[src/rtl/lsu_ctrl.sv]
// rtl/lsu_ctrl.sv - load/store sequencer with sub-word read-modify-write over a word-only bus
module lsu_ctrl #(
  parameter int TIMEOUT_CYCLES = 16,
  parameter int ADDR_WIDTH = 32,
  parameter int DATA_WIDTH = 32
) (
  input  logic                  clk_i,
  input  logic                  rst_n_i,
  input  logic [3:0]            mem_op_i,
  input  logic [ADDR_WIDTH-1:0] mem_addr_i,
  input  logic [DATA_WIDTH-1:0] mem_data_i,
  output logic                  stall_o,
  output logic [DATA_WIDTH-1:0] reg_wdata_o,
  output logic                  reg_we_o,
  output logic                  misalign_o,
  output logic                  bus_err_o,
  output logic                  bus_req_o,
  output logic                  bus_we_o,
  output logic [ADDR_WIDTH-1:0] bus_addr_o,
  output logic [DATA_WIDTH-1:0] bus_wdata_o,
  input  logic [DATA_WIDTH-1:0] bus_rdata_i,
  input  logic                  bus_ack_i
);

  localparam logic [3:0] MEM_NOP = 4'd0, LB = 4'd1, LH = 4'd2, LW = 4'd3, LBU = 4'd4,
                         LHU = 4'd5, SB = 4'd6, SH = 4'd7, SW = 4'd8;
  localparam logic [31:0] TO_LAST = 32'(TIMEOUT_CYCLES - 1);

  typedef enum logic [2:0] {S_IDLE, S_RD, S_WR, S_DONE, S_ERR} state_t;

  state_t                state;
  logic [3:0]            op_q;
  logic [1:0]            lane_q;
  logic [DATA_WIDTH-1:0] data_q;
  logic [31:0]           timer;
  logic                  op_valid;
  logic                  op_misal;
  logic                  op_q_load;
  logic                  timeout_hit;

  function automatic logic [DATA_WIDTH-1:0] extract(input logic [3:0] op,
                                                    input logic [DATA_WIDTH-1:0] word,
                                                    input logic [1:0] lane);
    logic [7:0]  b;
    logic [15:0] h;
    b = 8'(word >> {lane, 3'b000});
    h = lane[1] ? word[31:16] : word[15:0];
    case (op)
      LB:      extract = {{24{b[7]}}, b};
      LBU:     extract = {24'h0, b};
      LH:      extract = {{16{h[15]}}, h};
      LHU:     extract = {16'h0, h};
      default: extract = word;
    endcase
  endfunction

  // Splice the store lane into the word just read; the bus has no byte enables.
  function automatic logic [DATA_WIDTH-1:0] merge(input logic [3:0] op,
                                                  input logic [DATA_WIDTH-1:0] word,
                                                  input logic [DATA_WIDTH-1:0] data,
                                                  input logic [1:0] lane);
    logic [4:0]            sh;
    logic [DATA_WIDTH-1:0] mask;
    if (op == SB) begin
      sh   = {lane, 3'b000};
      mask = 32'h0000_00FF << sh;
    end else begin
      sh   = {lane[1], 4'b0000};
      mask = 32'h0000_FFFF << sh;
    end
    merge = (word & ~mask) | ((data << sh) & mask);
  endfunction

  always_comb begin
    op_valid    = mem_op_i inside {LB, LH, LW, LBU, LHU, SB, SH, SW};
    op_misal    = ((mem_op_i inside {LH, LHU, SH}) && mem_addr_i[0]) ||
                  ((mem_op_i inside {LW, SW}) && (mem_addr_i[1:0] != 2'b00));
    op_q_load   = op_q inside {LB, LH, LW, LBU, LHU};
    timeout_hit = (TIMEOUT_CYCLES != 0) && (timer == TO_LAST);
  end

  assign stall_o = rst_n_i && ((state == S_IDLE && op_valid) || state == S_RD || state == S_WR);

  always_ff @(posedge clk_i or negedge rst_n_i) begin
    if (!rst_n_i) begin
      state       <= S_IDLE;
      op_q        <= MEM_NOP;
      lane_q      <= 2'b00;
      data_q      <= '0;
      timer       <= '0;
      reg_wdata_o <= '0;
      reg_we_o    <= 1'b0;
      misalign_o  <= 1'b0;
      bus_err_o   <= 1'b0;
      bus_req_o   <= 1'b0;
      bus_we_o    <= 1'b0;
      bus_addr_o  <= '0;
      bus_wdata_o <= '0;
    end else begin
      reg_we_o   <= 1'b0;
      misalign_o <= 1'b0;
      bus_err_o  <= 1'b0;
      case (state)
        S_IDLE: begin
          if (op_valid) begin
            op_q   <= mem_op_i;
            lane_q <= mem_addr_i[1:0];
            data_q <= mem_data_i;
            timer  <= '0;
            if (op_misal) begin
              misalign_o <= 1'b1;
              state      <= S_ERR;
            end else begin
              bus_req_o  <= 1'b1;
              bus_addr_o <= {mem_addr_i[ADDR_WIDTH-1:2], 2'b00};
              if (mem_op_i == SW) begin
                bus_we_o    <= 1'b1;
                bus_wdata_o <= mem_data_i;
                state       <= S_WR;
              end else begin
                bus_we_o <= 1'b0;
                state    <= S_RD;
              end
            end
          end
        end
        S_RD: begin
          if (bus_ack_i) begin
            if (op_q_load) begin
              bus_req_o   <= 1'b0;
              reg_we_o    <= 1'b1;
              reg_wdata_o <= extract(op_q, bus_rdata_i, lane_q);
              state       <= S_DONE;
            end else begin
              bus_we_o    <= 1'b1;
              bus_wdata_o <= merge(op_q, bus_rdata_i, data_q, lane_q);
              timer       <= '0;
              state       <= S_WR;
            end
          end else if (timeout_hit) begin
            bus_req_o <= 1'b0;
            bus_err_o <= 1'b1;
            state     <= S_ERR;
          end else begin
            timer <= timer + 32'd1;
          end
        end
        S_WR: begin
          if (bus_ack_i) begin
            bus_req_o <= 1'b0;
            bus_we_o  <= 1'b0;
            state     <= S_DONE;
          end else if (timeout_hit) begin
            bus_req_o <= 1'b0;
            bus_we_o  <= 1'b0;
            bus_err_o <= 1'b1;
            state     <= S_ERR;
          end else begin
            timer <= timer + 32'd1;
          end
        end
        default: state <= S_IDLE;
      endcase
    end
  end

endmodule

[config.mk]
export PLATFORM = asap7
export DESIGN_NAME = lsu_ctrl
export DESIGN_NICKNAME = d
export VERILOG_FILES = /design/src/rtl/lsu_ctrl.sv
export SDC_FILE = /design/constraint.sdc
export NUM_CORES = 1
export LEC_CHECK = 0
export BUFFER_PORTS_ARGS = -buffer_cell BUFx2_ASAP7_75t_R
export CORE_ASPECT_RATIO = 1.75
export CORE_MARGIN = 2
export CORE_UTILIZATION = 50
export CORNER = TC
export DETAILED_ROUTE_END_ITERATION = 6
export PLACE_DENSITY = 0.74
export SLEW_MARGIN = 10
export SYNTH_ARGS = -nofsm -noshare
export SYNTH_HDL_FRONTEND = slang
export SYNTH_SLANG_ARGS = --single-unit
[constraint.sdc]
# times in ps, capacitances in fF
create_clock -name clk_i -period 780 [get_ports clk_i]
set_clock_uncertainty 15 [all_clocks]
set_input_delay 39 -clock clk_i [delete_from_list [all_inputs] [get_ports clk_i]]
set_output_delay 39 -clock clk_i [all_outputs]
set_load 1 [all_outputs]
Yosys cells after proc, flatten, opt, wreduce, memory -nomap -nowiden:

Index checks and enable logic that the tools add are counted.

* bits of input ports: 103
* logic and storage cells: 126
* output and inout port bits: 102
* flip-flop bits (word level): 172

* muxes and demuxes: 54
* shift-type cells: 4
* add/sub/neg operators: 1
* reductions and logical operators: 23
* eq/ne operators: 26
* bitwise gates (word level): 5

Operators with widths (count)
* $mux W32: 14
* $pmux W32 S4: 1
* $pmux W32 S3: 1
* $and A32 B32 Y32: 2
* $pmux W32 S2: 1
* $add A32 B1 Y32 const B: 1
* $eq A32 B4 Y1 const B: 1
* $not A32 Y32: 1
* $or A32 B32 Y32: 1
* $shl A16 B5 Y32 const A: 1
* $shl A32 B5 Y32: 1
* $shl A8 B5 Y32 const A: 1
* $shr A32 B5 Y8: 1
* $eq A4 B3 Y1 const B: 7
* $mux W1: 23
* $eq A4 B2 Y1 const B: 4
* $mux W16: 1
* $mux W3: 5
* $mux W5: 3
* $ne A2 B2 Y1 const B: 6
* $reduce_and A6 Y1: 2
* $ne A3 B3 Y1 const B: 3
* $pmux W3 S3: 1
* $eq A4 B1 Y1 const B: 2
* 18 further kinds: 29

Longest topological paths before layout:

Gate-level depths: netlist of the first run.

* depth after elaboration: 11
* gate-level depth with buffers: 9
* gate-level depth less buffers: 7

Worst setup path after synthesis of the first run:

OpenSTA, ideal clock, no wires.

* path type: reg-to-reg
* from: reg timer[2]
* to: reg timer[23]
* path buffers: 1
* cell stages (with the launch flop): 8
* period minus slack after synthesis: 362.2 ps
* required time: 746.5 ps
* setup time: 18.5 ps
* arrival time: 328.6 ps
* setup slack: 417.8 ps
* cells stage by stage: DFFASRHQNx1 -> OR4x1 -> OR5x1 -> OR4x1 -> OR4x1 -> BUFx6f -> XOR2x2 -> AND2x4

* cells in the longest elaborated chain, start to end: 4
* elaborated cells between the ends (all ways): 6
* classes of those cells: add/sub: 1; eq/ne: 1; mux: 4

RTL lines
* start: declaration: line 35 `logic [31:0] timer;`
* start signal: assignment: line 145 `timer <= timer + 32'd1;`
* start signal: assignment: line 159 `timer <= timer + 32'd1;`
* $add A32 B1 Y32 or $eq A32 B4 Y1 (tied branches): line 145, 159, 79
* $mux W32 (*): line 140, 153
* $mux W32 (on tied branches): line 149, 128
* $pmux W32 S3 (*): line 103 `case (state)`

Every way passes the cells marked *; elsewhere a longest branch is shown, timed or not. The select of a mux whose other input is x is not followed.
A chain may end at the register's enable or synchronous reset.

Final worst setup path of the first run:

* from: reg op_q[1]
* to: reg timer[6]

* cells in the longest elaborated chain, start to end: 4
* elaborated cells between the ends (all ways): 8
* classes of those cells: eq/ne: 6; reduce/logical: 2

RTL lines
* start: declaration: line 32 `logic [3:0] op_q;`
* start signal: assignment: line 106 `op_q <= mem_op_i;`
* $eq A4 B1 Y1 (tied with other cells): line 78 `op_q_load = op_q inside {LB, LH, LW, LBU, LHU};`
* $reduce_bool A5 Y1 (*): line 78
* $ne A3 B3 Y1 (no source line) (*)
* $reduce_and A4 Y1 (no source line) (*)

Every way passes the cells marked *; elsewhere a longest branch is shown, timed or not.

==> results of run 1 <==
[synthesized netlist by cell type, types with 8 or more instances]
cell type      n  area (sq um)
AOI22x1       16          2.33
XOR2x2         9          1.44
AOI21x1       13          1.52
OR4x1         34          3.47
INVx1        147          6.43
AND4x1        11          1.12
OAI22x1       20          2.92
AO221x1       31          4.52
OR2x2         10         0.875
NOR2x1        45          3.94
AO21x1        89          7.79
OA21x2        50          5.10
OAI21x1       40          4.67
AND3x1        39          3.41
BUFx2         52          3.79
BUFx3          8         0.700
DFFASRHQNx1  156          59.1
AND2x2        36          3.15
NAND2x1       31          2.71
OA211x2       26          3.03
OR3x1         46          4.02
[critical path, stage by stage, from the launching register on]
cell,delay [ps]
DFFASRHQNx1,93
OR2x2,53
AND5x2,45
NAND2x2,65
INVx1,97
OR5x1,69
XOR2x2,37
AND2x2,19
[state kept, by name, indices dropped and copies added (netlist names)]
signal	cells
bus_addr_o	30
bus_wdata_o	32
bus_err_o	1
misalign_o	1
state	3
reg_we_o	1
timer	32
data_q	16
bus_we_o	1
op_q	4
lane_q	2
reg_wdata_o	32
bus_req_o	1
[layer usage]
metal  global-route usage [%]  wire (um)  vias up
M1                          -          -     4255
M2                       22.6       1220     6395
M3                       22.9       1950     1057
M4                       5.00        565      150
M5                       4.05        173        0
M6                          0          0        0
M7                          0          0        -
[through the flow]
stage / utilization (%) / hold slack [ps] / area, sq um / setup slack (ps) / cells
floorplan: - / 2.84 / 141 / 418 / 1122
global route: 67.7 / 0.803 / 178 / 242 / 1658
detailed placement: 59.3 / 41.9 / 156 / 264 / 1421
global placement: 59.3 / 41.7 / 156 / 267 / 1421
CTS: 67.7 / 0.560 / 178 / 261 / 1656
finish: 67.7 / 2.57 / 178 / 258 / 1658
[power by group through the flow]
stage	clock, mW	sequential [mW]	combinational (mW)
after floorplan	0	0.408	0.552
after global placement	0	0.428	0.678
after detailed placement	0	0.429	0.682
after CTS	0.277	0.427	0.730
after global routing	0.285	0.434	0.773
final	0.276	0.428	0.738
[cells in the final DEF (no fill, tap or decap), drive strengths merged, types with 9 or more instances in the layout]
cell       count
BUF          432
INV          158
DFFASRHQN    156
TIEHI        156
AO21          89
OA21          50
OR3           46
NOR2          46
AND3          45
OAI21         40
AND2          38
OR4           35
NAND2         32
AO221         31
OA211         26
OAI22         20
AOI22         16
AOI21         13
AND4          11
OR2           10
XOR2           9
[path summary, 6_finish.rpt]
| check | start | end | cells after the start |
|---|---|---|---|
| max | op_q[1]$_DFFE_PN0P_ | timer[6]$_DFFE_PN0P_ | 7 |
| min | mem_data_i[15] | bus_wdata_o[15]$_DFFE_PN0P_ | 5 |
| max reg2reg | op_q[1]$_DFFE_PN0P_ | timer[6]$_DFFE_PN0P_ | 7 |
| min reg2reg | bus_wdata_o[4]$_DFFE_PN0P_ | bus_wdata_o[4]$_DFFE_PN0P_ | 1 |
| max in group asynchronous | rst_n_i | bus_addr_o[20]$_DFFE_PN0P_ | 3 |
| min in group asynchronous | rst_n_i | bus_wdata_o[16]$_DFFE_PN0P_ | 3 |
[final cells by class]
cell class	instances	area [sq um]
flip-flops and latches	156	59.1
well taps	158	4.61
tie cells	158	6.91
clock inverters	12	1.27
clock buffers	20	5.83
multi-input cells	595	63.5
fillers	1362	84.8
inverters	147	6.43
repair buffers	412	30.2
[cell families (layout without fill, tap and decap cells)]
family          count (synthesis)  in the layout  synth area share, %
compound gates                304            304                 26.3
xor+xnor                       12             12                 1.43
flops                         156            156                 44.0
other cells                     2            158               0.0651
buf+inv                       213            591                 8.71
simple gates                  279            279                 19.5
==> out/metrics.cfg, run 1 <==
[global_route]
grt.total_usage_pct = 11.1
grt_first_pass_wirelength_mm = 5.99
gr-total-overflow = 0
grt_max_degree = 104
grt_pass1_vias = 10904

[power]
leakage_nw = 124
p_int_mw = 0.865
clockPowerShare_pct = 19.1
p_seq_share_pct = 29.7
pwr_density_cell_nw_per_um2 = 8110
pwr-share-comb_pct = 51.2
ir_worst_vdd_mv = 2.74
switchingPower_mw = 0.576
switching_share_pct = 40.0
total_power_mw = 1.44

[floorplan]
rows = 79
dieHeight_um = 25.7
fp.dieW_um = 16.4
fp.dieArea_sq_um = 421
pin_count = 205
start_util_pct = 51.2
core-area_sq_um = 263

[sta]
tns_ps = 0
worst_pin_slew_ps = 272
maxSlewHeadroom_pct = 15.1
hold_violations = 0
slew_violations = 0
setup_viol = 0
finalCritPeriodShare_pct = 66.9
rsz0062_at_grt = no
fin_crit_ps = 522
max_freq_mhz = 1920

[min_path]
hold_class = in -> reg

[cells_and_area]
nets = 1590
n_antenna_cell = 0
area_delta_synth_final_pct = 32.3
drive_gt1_share_pct = 40.5

[yosys]
yosysUniqueCellTypes = 43
ys_seq_area_share_pct = 44.0
async_flop_share_pct = 100
synthesis.area_sq_um = 134
yosysWarnings = 1
ys_seq_elements = 156
avgSynthCellArea_sq_um = 0.139
synthFlopType = DFFASRHQNx1
synthCells = 966

[clock_network]
numClockSinks = 156
postCtsHoldBufs = 203
cts_made_buffers = 17
clock_latency_ps = 82
cts.repair.resized = 0
postCtsSetupBuffers = 0
cts_tree = done
h-tree-depth = 4
clkTransAtPathRegs_ps = 13
root_buffer = BUFx8
clockBufferDepth = 2

[run_status]
status = finished, final reports clean

[placement]
dp_hpwl_mm = 2.78
gp_congestion = 0.622
port-buffer-count = 202

[drt]
routed_via_density = 7.15
post_drt_wl_per_cell_um = 2.36
dr.pass1.iters = 4
num_vias = 11857
antenna_left = 0
drt_iter0_drc = 457
post-route-drc-count = 0
wl_mm = 3.91

[worst_setup_path]
crit_required_ps = 823
r2r_slack_ps = 258
critPathKind = reg -> reg
worst-path-max-fanout = 27
cp-end-kind = register
arrival_ps = 565
startpoint_type = register

[job]
drv_cap = 0

Power figures use the tool's default switching activity.
==> run 2, diff against run 1 <==
PLACE_DENSITY = 0.77   (was 0.74)
clock period = 455 ps   (was 780 ps; I/O delays follow)
==> run 2 against run 1 <==
  * Non-clock buffer count increased by 113
  * Critical path depth did not move
  * Sequential cell count stayed put
  * Final cell count up 6.8%
  * Count of clock-buffer cells in the layout is 6 higher
  * Largest cell class unchanged
  * Fmax is 31% higher
  * Design area grew 5.1%
  * Highest routed layer unchanged
  * Global-route usage rose by 0.63 points
  * Wire length grew 6.8%
==> out/metrics.cfg, run 2 (synthesized netlist as in run 1, its figures left out) <==
[clock_network]
root_buffer = BUFx8  ; unchanged
cts_made_buffers = 17  ; unchanged
clockBufferDepth = 2  ; unchanged
numClockSinks = 156  ; unchanged
cts_tree = done  ; unchanged
clkTransAtPathRegs_ps = 14  ; was 13 ps
postCtsSetupBuffers = 0  ; unchanged
clock_latency_ps = 80  ; was 82 ps
h-tree-depth = 4  ; unchanged

[cells_and_area]
largestRegisters = bus_wdata_o (32), reg_wdata_o (32), timer (32)  ; unchanged
fin_util_pct = 71.2  ; was 67.7%
nets = 1703  ; was 1,590
area_delta_synth_final_pct = 39.1  ; was 32.3%
stdcell_count = 1771  ; was 1,658
final_cell_mix = BUFx2 (503), DFFASRHQNx1 (156), TIEHIx1 (156)  ; was BUFx2 (406), DFFASRHQNx1 (156), TIEHIx1 (156)
multiInputGateArea_sq_um = 63.5  ; unchanged
mostFrequentLayoutCell = BUFx2  ; unchanged
drive_gt1_share_pct = 44.7  ; was 40.5%
seqCellArea_sq_um = 59.1  ; unchanged
n_antenna_cell = 0  ; unchanged
fillers = 1237  ; was 1,362

[sta]
holdWs_ps = 2.83  ; was 2.57 ps
max_freq_mhz = 2520  ; was 1920 MHz
finalCritPeriodShare_pct = 87.3  ; was 66.9%
maxSlewHeadroom_pct = 40.2  ; was 15.1%
rsz0062_at_grt = no  ; unchanged
setup_viol = 0  ; unchanged
slew_violations = 0  ; unchanged
hold_violations = 0  ; unchanged
tns_ps = 0  ; unchanged
worst_pin_slew_ps = 191  ; was 272 ps
fin_crit_ps = 397  ; was 522 ps

[worst_setup_path]
r2r-start = state[1]$_DFFE_PN0P_  ; was op_q[1]$_DFFE_PN0P_
arrival_ps = 454  ; was 565 ps
critPathKind = reg -> reg  ; unchanged
crit_start = state[1]$_DFFE_PN0P_  ; was op_q[1]$_DFFE_PN0P_
crit_required_ps = 511  ; was 823 ps
startpoint_type = register  ; unchanged
worst-path-max-fanout = 26  ; was 27
cp-end-kind = register  ; unchanged

[drt]
wl_mm = 4.18  ; was 3.91 mm
antenna_left = 0  ; unchanged
post-route-drc-count = 0  ; unchanged
num_vias = 12475  ; was 11.9k
dr.pass1.iters = 4  ; unchanged
routed_via_density = 7.04  ; was 7.15
post_drt_wl_per_cell_um = 2.36  ; about the same
drt_iter0_drc = 416  ; was 457

[power]
p_seq_share_pct = 28.0  ; was 29.7%
leakage_nw = 135  ; was 124 nW
p_int_mw = 1.57  ; was 0.865 mW
switchingPower_mw = 1.02  ; was 0.576 mW
clockPowerShare_pct = 19.2  ; was 19.1%
switching_share_pct = 39.2  ; was 40.0%
ir_worst_vdd_mv = 4.38  ; was 2.74 mV
pwr_density_cell_nw_per_um2 = 13900  ; was 8110 nW/um^2
total_power_mw = 2.59  ; was 1.44 mW
pwr-share-comb_pct = 52.8  ; was 51.2%

[global_route]
grt_pass1_vias = 11397  ; was 10.9k
gr-total-overflow = 0  ; unchanged
grt_first_pass_wirelength_mm = 6.34  ; was 5.99 mm
grt_max_degree = 79  ; was 104
grt.total_usage_pct = 11.8  ; was 11.1%

[floorplan]
start_util_pct = 51.2  ; unchanged
pin_count = 205  ; unchanged
fp.dieW_um = 16.4  ; unchanged
fp.dieArea_sq_um = 421  ; unchanged
dieHeight_um = 25.7  ; unchanged
core-area_sq_um = 263  ; unchanged
rows = 79  ; unchanged

[placement]
dp_hpwl_mm = 2.85  ; was 2.78 mm
post-place-cells = 1439  ; was 1,421
port-buffer-count = 202  ; unchanged
gp_congestion = 0.632  ; was 0.622

[min_path]
hold_class = in -> reg  ; unchanged
holdCritStartpoint = mem_addr_i[29]  ; was mem_data_i[15]

[job]
drv_cap = 0  ; unchanged

[run_status]
status = finished, final reports clean  ; unchanged

==> run 2: changes by cell type in the layout (fill, tap and decap cells not counted), sizes merged <==
cell,change
BUF,+119
INV,-6
==> run 2: critical path, cell delays in order, from the launching register on <==
cell and delay, ps:
DFFASRHQNx1 95, AND3x1 67, AND2x2 36, OA221x2 58, BUFx6f 45, NOR2x1 18, AO21x1 25, BUFx2 20
==> run 2: area by class of cell <==
type,instances,area share (%)
well taps,158,2.46
repair buffers,525,20.8
multi-input cells,595,33.9
clock buffers,26,3.63
inverters,147,3.44
clock inverters,6,0.398
tie cells,158,3.70
flip-flops and latches,156,31.6
==> run 2: layer usage <==
| layer | vias to the layer above | track usage, % | part of all wire, % | routed length [um] |
|---|---|---|---|---|
| M4 | 161 | 5.16 | 16 | 651 |
| M5 | 0 | 4.32 | 4.7 | 198 |
| M7 | - | 0 | 0 | 0 |
| M6 | 0 | 0 | 0 | 0 |
| M1 | 4481 | - | - | - |
| M2 | 6590 | 23.7 | 29 | 1220 |
| M3 | 1243 | 24.4 | 50 | 2110 |
==> run 2: per-stage QoR <==
step / setup slack [ps] / instance area (sq um)
after floorplan: 92.8 / 141
after global placement: 67.7 / 158
after detailed placement: 63.8 / 158
after CTS: 61.7 / 187
after global routing: 51.9 / 187
final: 57.6 / 187
==> run 2: path summary, 6_finish.rpt <==
check | end | slack [ps] | cells after the start
worst max-delay path | bus_addr_o[15]$_DFFE_PN0P_ | 58 | 7
worst min-delay path | bus_addr_o[29]$_DFFE_PN0P_ | 3 | 5
worst max register to register | bus_addr_o[15]$_DFFE_PN0P_ | 58 | 7
min in group asynchronous | misalign_o$_DFF_PN0_ | 13 | 5
max in group asynchronous | timer[21]$_DFFE_PN0P_ | 344 | 5
worst min register to register | bus_wdata_o[28]$_DFFE_PN0P_ | 41 | 1
==> run 2: power by group through the flow <==
stage	sequential [mW]	combinational, mW	clock [mW]
2_1_floorplan	0.699	0.947	0
3_3_place_gp	0.723	1.20	0
3_5_place_dp	0.725	1.20	0
4_1_cts	0.720	1.34	0.499
5_1_grt	0.733	1.43	0.511
6_report	0.725	1.37	0.498
==> run 2: repair_timing <==
item	4_1_cts	5_1_grt
hold endpoints to repair	158	8
endpoints found under the setup margin	0	0
gates resized for setup	0	0
hold buffers	295	5
